===== config.mk =====
export PLATFORM = asap7
export DESIGN_NAME = demux_1xn_reg
export DESIGN_NICKNAME = d
export VERILOG_FILES = /design/src/rtl/demux_1xn_reg.sv
export SDC_FILE = /design/constraint.sdc
export NUM_CORES = 1
export LEC_CHECK = 0
export ABC_AREA = 1
export BUFFER_PORTS_ARGS = -buffer_cell BUFx2_ASAP7_75t_R
export CAP_MARGIN = 0
export CELL_PAD_IN_SITES_DETAIL_PLACEMENT = 1
export CELL_PAD_IN_SITES_GLOBAL_PLACEMENT = 1
export CORE_MARGIN = 1
export CORE_UTILIZATION = 43
export CORNER = TC
export DETAILED_ROUTE_END_ITERATION = 6
export GPL_TIMING_DRIVEN = 0
export PLACE_DENSITY = 0.93
export SLEW_MARGIN = 20
export SYNTH_ARGS = -nofsm -noshare
export SYNTH_HDL_FRONTEND = slang
export SYNTH_SLANG_ARGS = --single-unit

===== constraint.sdc =====
# times in ps, capacitances in fF
create_clock -name clk -period 322 [get_ports clk]
set_input_delay 16.1 -clock clk [delete_from_list [all_inputs] [get_ports clk]]
set_output_delay 16.1 -clock clk [all_outputs]
set_load 1 [all_outputs]

===== src/rtl/demux_1xn_reg.sv =====
// demux_1xn_reg: registered 1-to-NCH demultiplexer with valid/ready handshakes.
// Optional dropped-word counter on drop_cnt when DEMUX_DROP_CNT_EN is defined.
module demux_1xn_reg #(
    parameter int WIDTH = 8,
    parameter int NCH   = 4,
    parameter int SELW  = 2
) (
    input  logic                 clk,
    input  logic                 rst,
    input  logic [WIDTH-1:0]     in_data,
    input  logic                 in_valid,
    output logic                 in_ready,
    input  logic [SELW-1:0]      sel,
    input  logic                 mode,
    output logic [NCH*WIDTH-1:0] out_data,
    output logic [NCH-1:0]       out_valid,
    input  logic [NCH-1:0]       out_ready,
    output logic [SELW-1:0]      cur_ch
`ifdef DEMUX_DROP_CNT_EN
    ,
    output logic [7:0]           drop_cnt
`endif
);

    localparam logic [SELW-1:0] LAST = SELW'(NCH - 1);

    logic [NCH-1:0][WIDTH-1:0] r_data;
    logic [NCH-1:0]            r_valid;
    logic [SELW-1:0]           r_ptr;
    logic [SELW-1:0]           w_tgt;
    logic [NCH-1:0]            w_hit;
    logic [NCH-1:0]            w_fill;
    logic                      w_accept;

    assign w_tgt = mode ? r_ptr : sel;

    // One-hot target decode; an out-of-range target hits no channel.
    always_comb begin
        w_hit = '0;
        for (int k = 0; k < NCH; k++) begin
            w_hit[k] = ({1'b0, w_tgt} == k[SELW:0]);
        end
    end

    // Blocked only when the target holds a word its consumer is not taking.
    assign in_ready  = ~|(w_hit & r_valid & ~out_ready);
    assign w_accept  = in_valid & in_ready;
    assign w_fill    = w_hit & {NCH{w_accept}};

    assign out_data  = r_data;
    assign out_valid = r_valid;
    assign cur_ch    = r_ptr;

    // Valid flags: drain on out_ready, refill wins over a same-cycle drain.
    always_ff @(posedge clk) begin
        if (rst) begin
            r_valid <= '0;
        end else begin
            r_valid <= (r_valid & ~out_ready) | w_fill;
        end
    end

    // Data registers only load on a fill, so stalled words stay stable.
    always_ff @(posedge clk) begin
        if (rst) begin
            r_data <= '0;
        end else begin
            for (int k = 0; k < NCH; k++) begin
                if (w_fill[k]) begin
                    r_data[k] <= in_data;
                end
            end
        end
    end

    // Round-robin pointer steps on accepted words in mode 1 only.
    always_ff @(posedge clk) begin
        if (rst) begin
            r_ptr <= '0;
        end else if (w_accept && mode) begin
            r_ptr <= (r_ptr == LAST) ? '0 : r_ptr + 1'b1;
        end
    end

`ifdef DEMUX_DROP_CNT_EN
    localparam logic [SELW:0] NCH_W = (SELW + 1)'(NCH);

    logic       w_oor;
    logic [7:0] r_drop;

    assign w_oor    = ({1'b0, w_tgt} >= NCH_W);
    assign drop_cnt = r_drop;

    // Saturating count of discarded out-of-range words.
    always_ff @(posedge clk) begin
        if (rst) begin
            r_drop <= '0;
        end else if (in_valid && w_oor && r_drop != 8'hFF) begin
            r_drop <= r_drop + 1'b1;
        end
    end
`endif

endmodule


-- Word level (Yosys, flattened, before mapping)
Cells that the tools add are included.
- reductions and logical operators: 4
- muxes and demuxes: 2
- add/sub/neg operators: 1
- bitwise gates (word level): 7
- equality and inequality tests: 4
- operator list (operator ; number):
    4-bit AND ; 4
    2-bit equality test, second input constant ; 3
    2-bit 2-to-1 mux ; 2
    4-bit inverter ; 1
    4-bit OR ; 1
    4-bit OR reduction ; 1
    2-bit by 1-bit adder with 2-bit output, second input constant ; 1
    2-bit by 1-bit equality test with 1-bit output, second input constant ; 1
    2-bit logical NOT ; 1
    1-bit AND ; 1
    1-bit logical AND ; 1
    1-bit logical NOT ; 1
- output and inout bits: 39
- logic and storage cells: 24
- input bits: 18
- bits in registers: 38

-- Logic depth before layout (Yosys ltp)
Gate-level depths: netlist (run 1).
- depth after elaboration: 9
- depth in mapped cells: 11
- mapped depth without buffers: 9

-- Worst setup path before layout (run 1)
OpenSTA, ideal clock, no wires.
- kind: flip-flop to flip-flop
- start point: register r_ptr[0], in the netlist cur_ch[0]
- end point: register r_valid[0], in the netlist out_valid[0]
- period minus slack after synthesis: 285.8 ps
- buffers on the path: 2
- stages on the path, launching flop included: 11
- setup slack: 36.2 ps
- required time: 300.5 ps
- setup time: 21.5 ps
- arrival time: 264.4 ps
- cells stage by stage: DFFHQNx1 > INVx2 > NAND2x1 > NAND2x2 > NAND3x1 > NAND2x2 > NOR3x1 > BUFx4f > BUFx6f > NAND2x1 > AOI21x1
- cells in the longest elaborated chain, start to end: 9
- elaborated cells between the ends (all ways): 12
- those cells by class: eq/ne (3); mux (1); bitwise (5); reduce/logical (3)
- RTL lines (element ; line ; RTL):
    start, declared ; 29 ; logic [SELW-1:0] r_ptr;
    start signal, assigned ; 81 ; r_ptr <= (r_ptr == LAST) ? '0 : r_ptr + 1'b1;
    2-bit 2-to-1 mux (*) ; 35 ; assign w_tgt = mode ? r_ptr : sel;
    2-bit by 1-bit equality test with 1-bit output, or another cell as far along ; 41 ; w_hit[k] = ({1'b0, w_tgt} == k[SELW:0]);
    4-bit AND (2 in series) ; 46 ; assign in_ready = ~|(w_hit & r_valid & ~out_ready);
    4-bit OR reduction ; 46 ;
    1-bit logical NOT ; 46 ;
    1-bit AND ; 47 ; assign w_accept = in_valid & in_ready;
    4-bit AND (*) ; 48 ; assign w_fill = w_hit & {NCH{w_accept}};
    4-bit OR (*) ; 59 ; r_valid <= (r_valid & ~out_ready) | w_fill;
    end signal, assigned ; 59 ;
    end, declared ; 28 ; logic [NCH-1:0] r_valid;
Mark *: on every way between the ends. The rest lies on a longest branch, timed or not.
A chain may end at the register's enable or synchronous reset.

-- Worst setup path in the final report (run 1)
- start point: register r_ptr[0], in the netlist cur_ch[0]
- end point: register r_data (netlist bit out_data[17])
- cells in the longest elaborated chain, start to end: 8
- elaborated cells between the ends (all ways): 11
- those cells by class: eq/ne (3); mux (1); bitwise (4); reduce/logical (3)
- RTL lines (element ; line ; RTL):
    2-bit 2-to-1 mux (*) ; 35 ;
    2-bit by 1-bit equality test with 1-bit output, or another cell as far along ; 41 ;
    4-bit AND (2 in series) ; 46 ;
    4-bit OR reduction ; 46 ;
    1-bit logical NOT ; 46 ;
    1-bit AND ; 47 ;
    4-bit AND (*) ; 48 ;
    end signal, assigned by index ; 70 ; r_data[k] <= in_data;
    end, declared ; 27 ; logic [NCH-1:0][WIDTH-1:0] r_data;
Marks and branches as above.

==> flow_summary.toml, run 1 <==
[run_status]
status = "completed"

[final_layout]
fin_area_um2 = 40.2
drive_above_1_share_pct = 34.2
area_growth_pct = 23.0
fillers = 542
diodes = 0
final_cell_mix = "BUFx2 (83), INVx1 (46), AOI21x1 (38), DFFHQNx1 (38), NAND3x1 (36)"
register_area_um2 = 11.1
nets = 336
final_common_cell = "BUFx2"
fin_cells = 381
multi_input_area_um2 = 17.8
utilization_pct = 55.6

[floorplan]
dieArea_um2 = 115
die_h_um = 10.7
core-area_um2 = 72.3
fp.dieW_um = 10.7
start_util_pct = 45.2
row_count = 31
ios = 57

[route]
dr.pass1.iters = 3
drt_iter0_drc = 20
viasPerCell = 6.06
wl_per_cell_um = 1.77
postRouteAntennaNets = 0
dr_total_vias = 2307
post-route-drc-count = 0
drt-total-wl_um = 676

[synthesis]
syn-cell-area_um2 = 32.7
ys_ff_latch = 38
synth_xor_area_share_pct = 0.491
synth_comb_area_leader = "simple AND/OR/NAND/NOR gates"
synth_top_area_share_pct = 33.9
synth-adder-area-share_pct = 0
synth_top_cell_by_area = "DFFHQNx1"
syn-instance-count = 246
yosysSeqAreaShare_pct = 33.9
ys_warn_count = 1
synth_compound_area_share_pct = 26.0
syn_avg_cell_area_um2 = 0.133
syn_nets = 264
ys_types = 19
yosys.area_share.simple_pct = 27.7
yosys-top-cells-area = "DFFHQNx1 (34%), NAND3x1 (18%), AOI21x1 (14%), OAI21x1 (12%), INVx1 (6.2%)"

[grt]
grt_max_degree = 12
grt_overflow_total = 0
grt_pass1_vias = 2285
track_usage_pct = 7.50
grt_pass1_wl_um = 1060

[power]
sw_frac_of_total_pct = 32.1
p_total_w = 0.000309
p_sw_w = 0.0000993
clkPwrFrac_pct = 27.0
p_per_area_nw_per_um2 = 7700
vdd_drop_max_v = 0.00179
p_leak_nw = 33.5
seqPwrFrac_pct = 48.2
combPwrFrac_pct = 24.8
intPower_w = 0.000210

[clocking]
root_buffer = "BUFx2"
clk_latency_ps = 54
cts_buffers = 5
tritoncts = "built"
clock-sinks = 38
htree_levels = 2
clkSlewWorstSetupHoldPaths_ps = 35
clockBufferDepth = 2

[placement]
portBuffers = 46
place_area_um2 = 37.8
gp_congestion = 0.523
placed_cells = 354
dp_hpwl_um = 511

[setup_path]
start_kind = "register"
path_class = "reg -> reg"
crit_required_ps = 369
worstPathMaxFanout = 10
max_stage_delay_ps = 69
cp_slowest_cell = "DFFHQNx1"
cp_cell_sequence = "INVx2, NAND2x1, NAND2x2, NAND3x1, NAND2x2, NOR2x2, NAND2x2, BUFx4f, OAI21x1, AOI21x1, BUFx2"
worstPathArrival_ps = 359
cp-end-kind = "register"
crit_top_cell = "NAND2x2"

[sta]
tightest_slew_ps = 125
slew_viol_final = 0
hold_viol_final = 0
clock_skew_ps = 5.35
timing.fmax_mhz = 3200
relSlewSlack_pct = 61.0
period_share_pct = 97.0
finalSetupViolCount = 0
min_period_ps = 312

[hold_path]
hp-class = "in -> reg"

[run]
maxCapViolCount = 0
repair_timing:
| item | in CTS | in global routing |
|---|---|---|
| endpoints found under the setup margin | 0 | 11 |
| hold endpoints to repair | 38 | 0 |
| hold buffers | 17 | 0 |
| setup buffers | 0 | 2 |
| gates resized for setup | 0 | 4 |
metrics by stage:
stage                     setup slack [ps]  setup TNS (ps)  hold slack [ps]
after floorplan                       36.2               0             34.2
after global placement                22.1               0             46.8
after detailed placement              16.2               0             47.8
after CTS                             9.03               0            0.676
after global routing                -0.458          -0.458             3.21
final                                 9.70               0             3.67
Yosys cell counts:
library cell / number
NOR2x1: 9
NAND2x1: 7
XOR2x2: 1
DFFHQNx1: 38
NOR2x2: 3
AND2x2: 1
BUFx2: 14
INVx1: 46
INVx3: 1
NAND3x1: 37
NAND2x2: 7
INVx2: 2
BUFx3: 3
BUFx4f: 1
AOI21x1: 38
AO21x1: 1
OAI21x1: 34
BUFx6f: 2
NOR3x1: 1
layer usage:
layer / routed length [um] / vias to the layer above / global-route usage [%]
M1: - / 922 / -
M2: 248 / 1233 / 14.9
M3: 341 / 115 / 15.8
M4: 55 / 37 / 2.85
M5: 30 / 0 / 2.81
M6: 0 / 0 / 0
M7: 0 / - / 0
critical path: cells and delay by family, from the launching register on:
kind | cells | cell delay [ps]
simple gates | 6 | 130
buf+inv | 3 | 74
flops | 1 | 69
compound gates | 2 | 27
path summary, 6_finish.rpt:
| check | slack (ps) | startpoint | cells after the start | to |
|---|---|---|---|---|
| max | 10 | cur_ch[0] | 11 | out_data[17] |
| min | 4 | mode | 4 | cur_ch[0] |
| max reg2reg | 10 | cur_ch[0] | 11 | out_data[17] |
| min reg2reg | 62 | out_data[22] | 3 | out_data[22] |
sequential cells by signal, indices dropped and copies added, names as in the netlist:
register / cells
out_data: 32
cur_ch: 2
out_valid: 4
area by class of cell:
type                            count  share of cell area, %
Tap cell                           62                   4.50
Inverter                           49                   5.48
Clock buffer                        8                   1.89
Buffer                             20                   4.35
Multi-Input combinational cell    139                   44.3
Sequential cell                    38                   27.6
Timing Repair Buffer               65                   11.9
power groups by stage:
stage	Sequential (W)	Clock (W)	Combinational [W]
6_report	0.000149	0.0000834	0.0000768
5_1_grt	0.000149	0.0000882	0.0000805
4_1_cts	0.000149	0.0000848	0.0000759
3_5_place_dp	0.000155	0	0.0000724
3_3_place_gp	0.000155	0	0.0000717
2_1_floorplan	0.000155	0	0.0000577
cell families (layout without fill, tap and decap cells):
kind of cell,after synthesis,after routing
and+or+nand+nor,65,65
buffers and inverters,69,142
AOI/OAI and AO/OA,73,73
xor gates and xnor gates,1,1
DFF,38,38
Note: power is estimated with default switching activity, not from simulation.
==> run 2, diff against run 1 <==
--- a/config.mk
+++ b/config.mk
@@ -15,8 +15,8 @@
 export CORNER = TC
 export DETAILED_ROUTE_END_ITERATION = 6
 export GPL_TIMING_DRIVEN = 0
+export HOLD_SLACK_MARGIN = 15.0
 export PLACE_DENSITY = 0.93
-export SLEW_MARGIN = 20
 export SYNTH_ARGS = -nofsm -noshare
 export SYNTH_HDL_FRONTEND = slang
 export SYNTH_SLANG_ARGS = --single-unit
==> constraint.sdc (replaced) <==
# times in ps, capacitances in fF
create_clock -name clk -period 322 [get_ports clk]
set_input_delay 16.1 -clock clk [delete_from_list [all_inputs] [get_ports clk]]
set_output_delay 16.1 -clock clk [all_outputs]
set_load 2 [all_outputs]
==> run 2 against run 1 <==
Compared with the run above:
- clock-buffer cell count did not move
- maximum frequency increased by 0.33%
- die area did not move
- flip-flop and latch count unchanged
- via count is 5.0% higher
- hold slack improved by 15 ps
- power grew 2.1%
- combinational power is 7.9% higher
- sequential power about the same
- sequential share of layout area decreased by 0.74 points
- largest cell class unchanged
==> flow_summary.toml, run 2 (synthesis results as in run 1) <==
[sta]
timing.fmax_mhz = 3210
clock_skew_ps = 6.95
relSlewSlack_pct = 61.6
tns_ps = 0
finalSetupViolCount = 0
rsz0062_at_grt = "no"
min_period_ps = 311
tightest_slew_ps = 123
period_share_pct = 96.7
slew_viol_final = 0
hold_viol_final = 0

[grt]
grt_pass1_vias = 2404
track_usage_pct = 8.18
grt_pass1_wl_um = 1150
grt_max_degree = 12
grt_overflow_total = 0

[setup_path]
cp-endpoint = "out_data[29]"
start_kind = "register"
crit_buf_inv = 3
max_stage_delay_ps = 64
worst-path-stages = 10
reg2reg_from = "cur_ch[0]"
crit_start = "cur_ch[0]"
crit_required_ps = 360
cp_cell_sequence = "BUFx3, NOR2x1, NOR2x2, NAND3x1, NAND2x2, NOR3x1, BUFx4f, BUFx6f, NAND3x1, AOI21x1"
rrSetupSlack_ps = 11
cp-end-kind = "register"
cp_slowest_cell = "DFFHQNx1"
cp_top_family = "simple AND/OR/NAND/NOR gates"
r2r_cells = 10
regToRegEndpoint = "out_data[29]"
path_class = "reg -> reg"
worstPathMaxFanout = 10
crit_top_cell = "NAND3x1"
worstPathArrival_ps = 349

[floorplan]
die_h_um = 10.7
fp.dieW_um = 10.7
core-area_um2 = 72.3
row_count = 31
dieArea_um2 = 115
start_util_pct = 45.2
ios = 57

[clocking]
cts_buffers = 5
cts_resized = 0
root_buffer = "BUFx2"
clkSlewWorstSetupHoldPaths_ps = 38
tritoncts = "built"
clockBufferDepth = 2
htree_levels = 2
clock-sinks = 38
clk_latency_ps = 55

[placement]
portBuffers = 46
gp_congestion = 0.523
dp_hpwl_um = 511
place_area_um2 = 37.8

[power]
clkPwrFrac_pct = 26.6
sw_frac_of_total_pct = 32.7
intPower_w = 0.000213
p_per_area_nw_per_um2 = 7650
p_leak_nw = 34.4
seqPwrFrac_pct = 47.2
combPwrFrac_pct = 26.2
p_sw_w = 0.000103
vdd_drop_max_v = 0.00183

[final_layout]
fillers = 552
fin_area_um2 = 41.3
register_area_um2 = 11.1
final_common_cell = "BUFx2"
area_growth_pct = 26.4
largest_register_ffs = 32
nets = 354
drive_above_1_share_pct = 37.4
multi_input_area_um2 = 17.7
final_cell_mix = "BUFx2 (102), INVx1 (46), AOI21x1 (38), DFFHQNx1 (38), NAND3x1 (37)"
diodes = 0

[route]
wl_per_cell_um = 1.83
dr.pass1.iters = 2
drt_iter0_drc = 26
post-route-drc-count = 0
drt-total-wl_um = 729
dr_total_vias = 2422
viasPerCell = 6.07
postRouteAntennaNets = 0

[run]
maxCapViolCount = 0

[hold_path]
hp-class = "in -> reg"

[run_status]
status = "completed"
-- run 2: changes by cell type in the layout (fill, tap and decap cells not counted) --
| cell | delta |
|---|---|
| NAND3x2 | -1 |
| NAND3x1 | +1 |
| BUFx6f | -1 |
| BUFx2 | +19 |
-- run 2: per-layer routing --
layer  wire (um)  global-route usage [%]  vias up
M7             0                       0        -
M6             0                       0        0
M5            37                    3.08        0
M4            68                    2.92       37
M3           349                    16.7      121
M2           272                    17.1     1305
M1             -                       -      959
-- run 2: power groups by stage --
stage / clock (W) / sequential [W] / combinational (W)
after floorplan: 0 / 0.000155 / 0.0000599
after global placement: 0 / 0.000155 / 0.0000740
after detailed placement: 0 / 0.000155 / 0.0000747
after CTS: 0.0000848 / 0.000149 / 0.0000824
after global routing: 0.0000883 / 0.000149 / 0.0000868
final: 0.0000839 / 0.000149 / 0.0000829
-- run 2: tightest hold or removal path, stage by stage --
cell	delay, ps
BUFx2	13
BUFx2	17
BUFx2	32
AOI21x1	13
-- run 2: final cells by class --
type	count	share of cell area, %
sequential	38	26.8
buffer	20	4.10
timing repair buffer	83	14.7
tap	62	4.38
inverter	49	5.33
multi-input combinational	139	42.8
clock buffer	8	1.84
-- run 2: timing repair --
action,4_1_cts,5_1_grt
setup buffers,0,1
endpoints found under the hold margin,38,0
setup endpoints to repair,0,11
hold buffers,36,0
-- run 2: through the flow --
stage | setup slack, ps | power (W) | cells | hold WS [ps] | util [%]
floorplan | 32.8 | 0.000215 | 246 | 34.2 | -
global placement | 22.1 | 0.000229 | 354 | 46.8 | 52.3
detailed placement | 16.2 | 0.000230 | 354 | 47.8 | 52.3
CTS | 9.48 | 0.000316 | 398 | 17.3 | 57.0
global route | 1.90 | 0.000324 | 399 | 20.1 | 57.1
finish | 10.7 | 0.000316 | 399 | 18.2 | 57.1
-- run 2: how the worst min path moves through the flow --
stage                     slack [ps]  depth (start not counted)           end         start
final                             18                          4  out_data[18]           rst
after global routing              20                          4  out_data[20]           rst
after CTS                         17                          6  out_valid[3]  out_ready[3]
after detailed placement          48                          3     cur_ch[0]          mode
after global placement            47                          3     cur_ch[0]          mode
after floorplan                   34                          3  out_valid[0]  out_ready[0]
==> run 3, diff against run 2 <==
==> config.mk (replaced) <==
export PLATFORM = asap7
export DESIGN_NAME = demux_1xn_reg
export DESIGN_NICKNAME = d
export VERILOG_FILES = /design/src/rtl/demux_1xn_reg.sv
export SDC_FILE = /design/constraint.sdc
export NUM_CORES = 1
export LEC_CHECK = 0
export BUFFER_PORTS_ARGS = -buffer_cell BUFx2_ASAP7_75t_R
export CAP_MARGIN = 0
export CELL_PAD_IN_SITES_DETAIL_PLACEMENT = 1
export CELL_PAD_IN_SITES_GLOBAL_PLACEMENT = 1
export CORE_MARGIN = 1
export CORE_UTILIZATION = 40
export CORNER = TC
export DETAILED_ROUTE_END_ITERATION = 6
export GPL_TIMING_DRIVEN = 1
export HOLD_SLACK_MARGIN = 15.0
export PLACE_DENSITY = 0.91
export SYNTH_ARGS = -nofsm -noshare
export SYNTH_HDL_FRONTEND = slang
export SYNTH_SLANG_ARGS = --single-unit
==> run 3 against run 2 <==
Compared with the run above:
- utilization down 3.6 points
- setup slack better by 17 ps
- design area down 20%
- via count down 14%
- non-clock buffer count down 18
- cell count down 15%
- register-to-register slack better by 58 ps
- synthesized area down 22%
- clock-buffer cell count down 1
- clock skew down 2.1 ps
- routed wire length down 20%
- first-iteration DRC count up 81%
- critical endpoint is now in_ready
==> flow_summary.toml, run 3 <==
[run_status]
status = "completed"

[synthesis]
synth-async-reset-ratio_pct = 0
yosys-top-cells-area = "DFFHQNx1 (43%), OA211x2 (15%), AO21x1 (12%), INVx1 (6.7%), NAND2x2 (2.3%)"
syn-cell-area_um2 = 25.6
yosysMostFrequentCell = "INVx1"
ys_warn_count = 1
ys_types = 24
yosysSeqAreaShare_pct = 43.3
syn_nets = 217
synthTopCellsByCount = "INVx1 (39), DFFHQNx1 (38), AO21x1 (34), OA211x2 (34), BUFx2 (7)"
synth_top_cell_by_area = "DFFHQNx1"
ys_ff_latch = 38
synth_ff_type = "DFFHQNx1"
synth_top_area_share_pct = 43.3
syn_avg_cell_area_um2 = 0.129
syn-instance-count = 199

[hold_path]
min_to = "cur_ch[1]"
timing.hold.worst_path_depth = 4
hp-class = "in -> reg"
min_from = "in_valid"

[route]
wl_m2_um = 224
wl_m3_um = 283
maxUsedRoutingLayer = "M5"
wl_per_cell_um = 1.73
postRouteAntennaNets = 0
drt-total-wl_um = 585
drt_iter0_drc = 47
dr.pass1.iters = 3
wl_m4_um = 53
viasPerCell = 6.12
post-route-drc-count = 0
dr_total_vias = 2075

[sta]
tightest_slew_ps = 187
timing.fmax_mhz = 3400
clock_skew_ps = 4.84
finalSetupViolCount = 0
hold_viol_final = 0
rsz0062_at_grt = "no"
min_period_ps = 294
period_share_pct = 91.3
tns_ps = 0
setup_ws_ps = 28.1
slew_viol_final = 0
relSlewSlack_pct = 41.7

[placement]
portBuffers = 56
dp_hpwl_um = 437
place_area_um2 = 30.3
placed_cells = 302
gp_congestion = 0.517
dpl_worst_slack_ps = 73.2

[grt]
grt_pass1_wl_um = 916
grt_max_degree = 35
grt_pass1_vias = 2035
track_usage_pct = 7.13
grt_overflow_total = 0

[clocking]
clkSlewWorstSetupHoldPaths_ps = 36
cts_buffers = 5
clock-sinks = 38
htree_levels = 2
ctsHoldBuffers = 29
cts_resized = 0
clockBufferDepth = 2
root_buffer = "BUFx2"
clk_latency_ps = 53
tritoncts = "built"
cts_setup_buffers = 0

[setup_path]
cp_top_family = "flip-flops"
start_kind = "register"
max_stage_delay_ps = 64
cp_slowest_cell = "DFFHQNx1"
worstPathArrival_ps = 278
worstPathMaxFanout = 4
worst-path-stages = 6
cp_cell_sequence = "INVx2, AND2x2, OR3x1, OA211x2, AO21x1, BUFx2"
rrSetupSlack_ps = 69
crit_required_ps = 306
crit_buf_inv = 2
regToRegEndpoint = "out_data[9]"
cp-end-kind = "output pin"
r2r_cells = 5
path_class = "reg -> out"
reg2reg_from = "cur_ch[0]"

[power]
sw_frac_of_total_pct = 27.2
intPower_w = 0.000226
seqPwrFrac_pct = 48.9
p_per_area_nw_per_um2 = 9340
combPwrFrac_pct = 21.7
vdd_drop_max_v = 0.00224
clkPwrFrac_pct = 29.3
p_sw_w = 0.0000842
p_leak_nw = 31.2

[floorplan]
core-area_um2 = 62.2
die_h_um = 10.0
start_util_pct = 41.2
ios = 57
fp.dieW_um = 10.0
dieArea_um2 = 100
row_count = 29

[final_layout]
diodes = 0
fin_area_um2 = 33.2
area_growth_pct = 29.9
final_common_cell = "BUFx2"
drive_above_1_share_pct = 53.7
utilization_pct = 53.5
final_cell_mix = "BUFx2 (90), INVx1 (39), DFFHQNx1 (38)"
largest_register_ffs = 32
fin_cells = 339
nets = 298

[run]
maxCapViolCount = 0
run 3: power groups by stage:
stage | Clock, W | Combinational, W | Sequential (W)
2_1_floorplan | 0 | 0.0000466 | 0.000158
3_3_place_gp | 0 | 0.0000612 | 0.000158
3_5_place_dp | 0 | 0.0000619 | 0.000158
4_1_cts | 0.0000912 | 0.0000679 | 0.000152
5_1_grt | 0.0000948 | 0.0000706 | 0.000152
6_report | 0.0000910 | 0.0000674 | 0.000152
run 3: through the flow:
| stage | hold slack, ps | total power, W |
|---|---|---|
| floorplan | 33.3 | 0.000204 |
| global placement | 40.4 | 0.000219 |
| detailed placement | 40.1 | 0.000220 |
| CTS | 16.9 | 0.000311 |
| global route | 15.6 | 0.000318 |
| finish | 17.7 | 0.000310 |
run 3: worst register-to-register path, delay by kind of cell, from the launching register on:
| family | cells | stage delay [ps] |
|---|---|---|
| compound gates | 2 | 85 |
| buf+inv | 1 | 17 |
| flops | 1 | 68 |
| simple gates | 2 | 71 |
run 3: logic make-up (layout without fill, tap and decap cells):
logic type             Yosys count  in the layout  synth area share, %
flip-flops                      38             38                 43.3
buffers and inverters           53            135                 11.7
AND/OR/NAND/NOR                 28             28                 11.8
AO/OA/AOI/OAI                   80             80                 33.2
run 3: worst max path at each step:
stage / start / endpoint
6_report: cur_ch[1] / in_ready
5_1_grt: cur_ch[1] / in_ready
4_1_cts: cur_ch[1] / in_ready
3_5_place_dp: cur_ch[0] / out_data[30]
3_3_place_gp: cur_ch[0] / out_data[29]
2_1_floorplan: cur_ch[0] / out_data[24]
run 3: layout make-up:
cell class	instances	area [um2]
clock buffer	7	0.773
clock inverter	1	0.0729
fill	471	28.9
inverter	42	1.91
multi-input combinational	108	11.5
sequential	38	11.1
tap	58	1.69
timing repair buffer	85	6.20
run 3: routing by layer:
layer | vias up | global-route usage [%]
M1 | 832 | -
M2 | 1099 | 14.5
M3 | 115 | 14.7
M4 | 29 | 3.08
M5 | 0 | 2.27
M6 | 0 | 0
M7 | - | 0
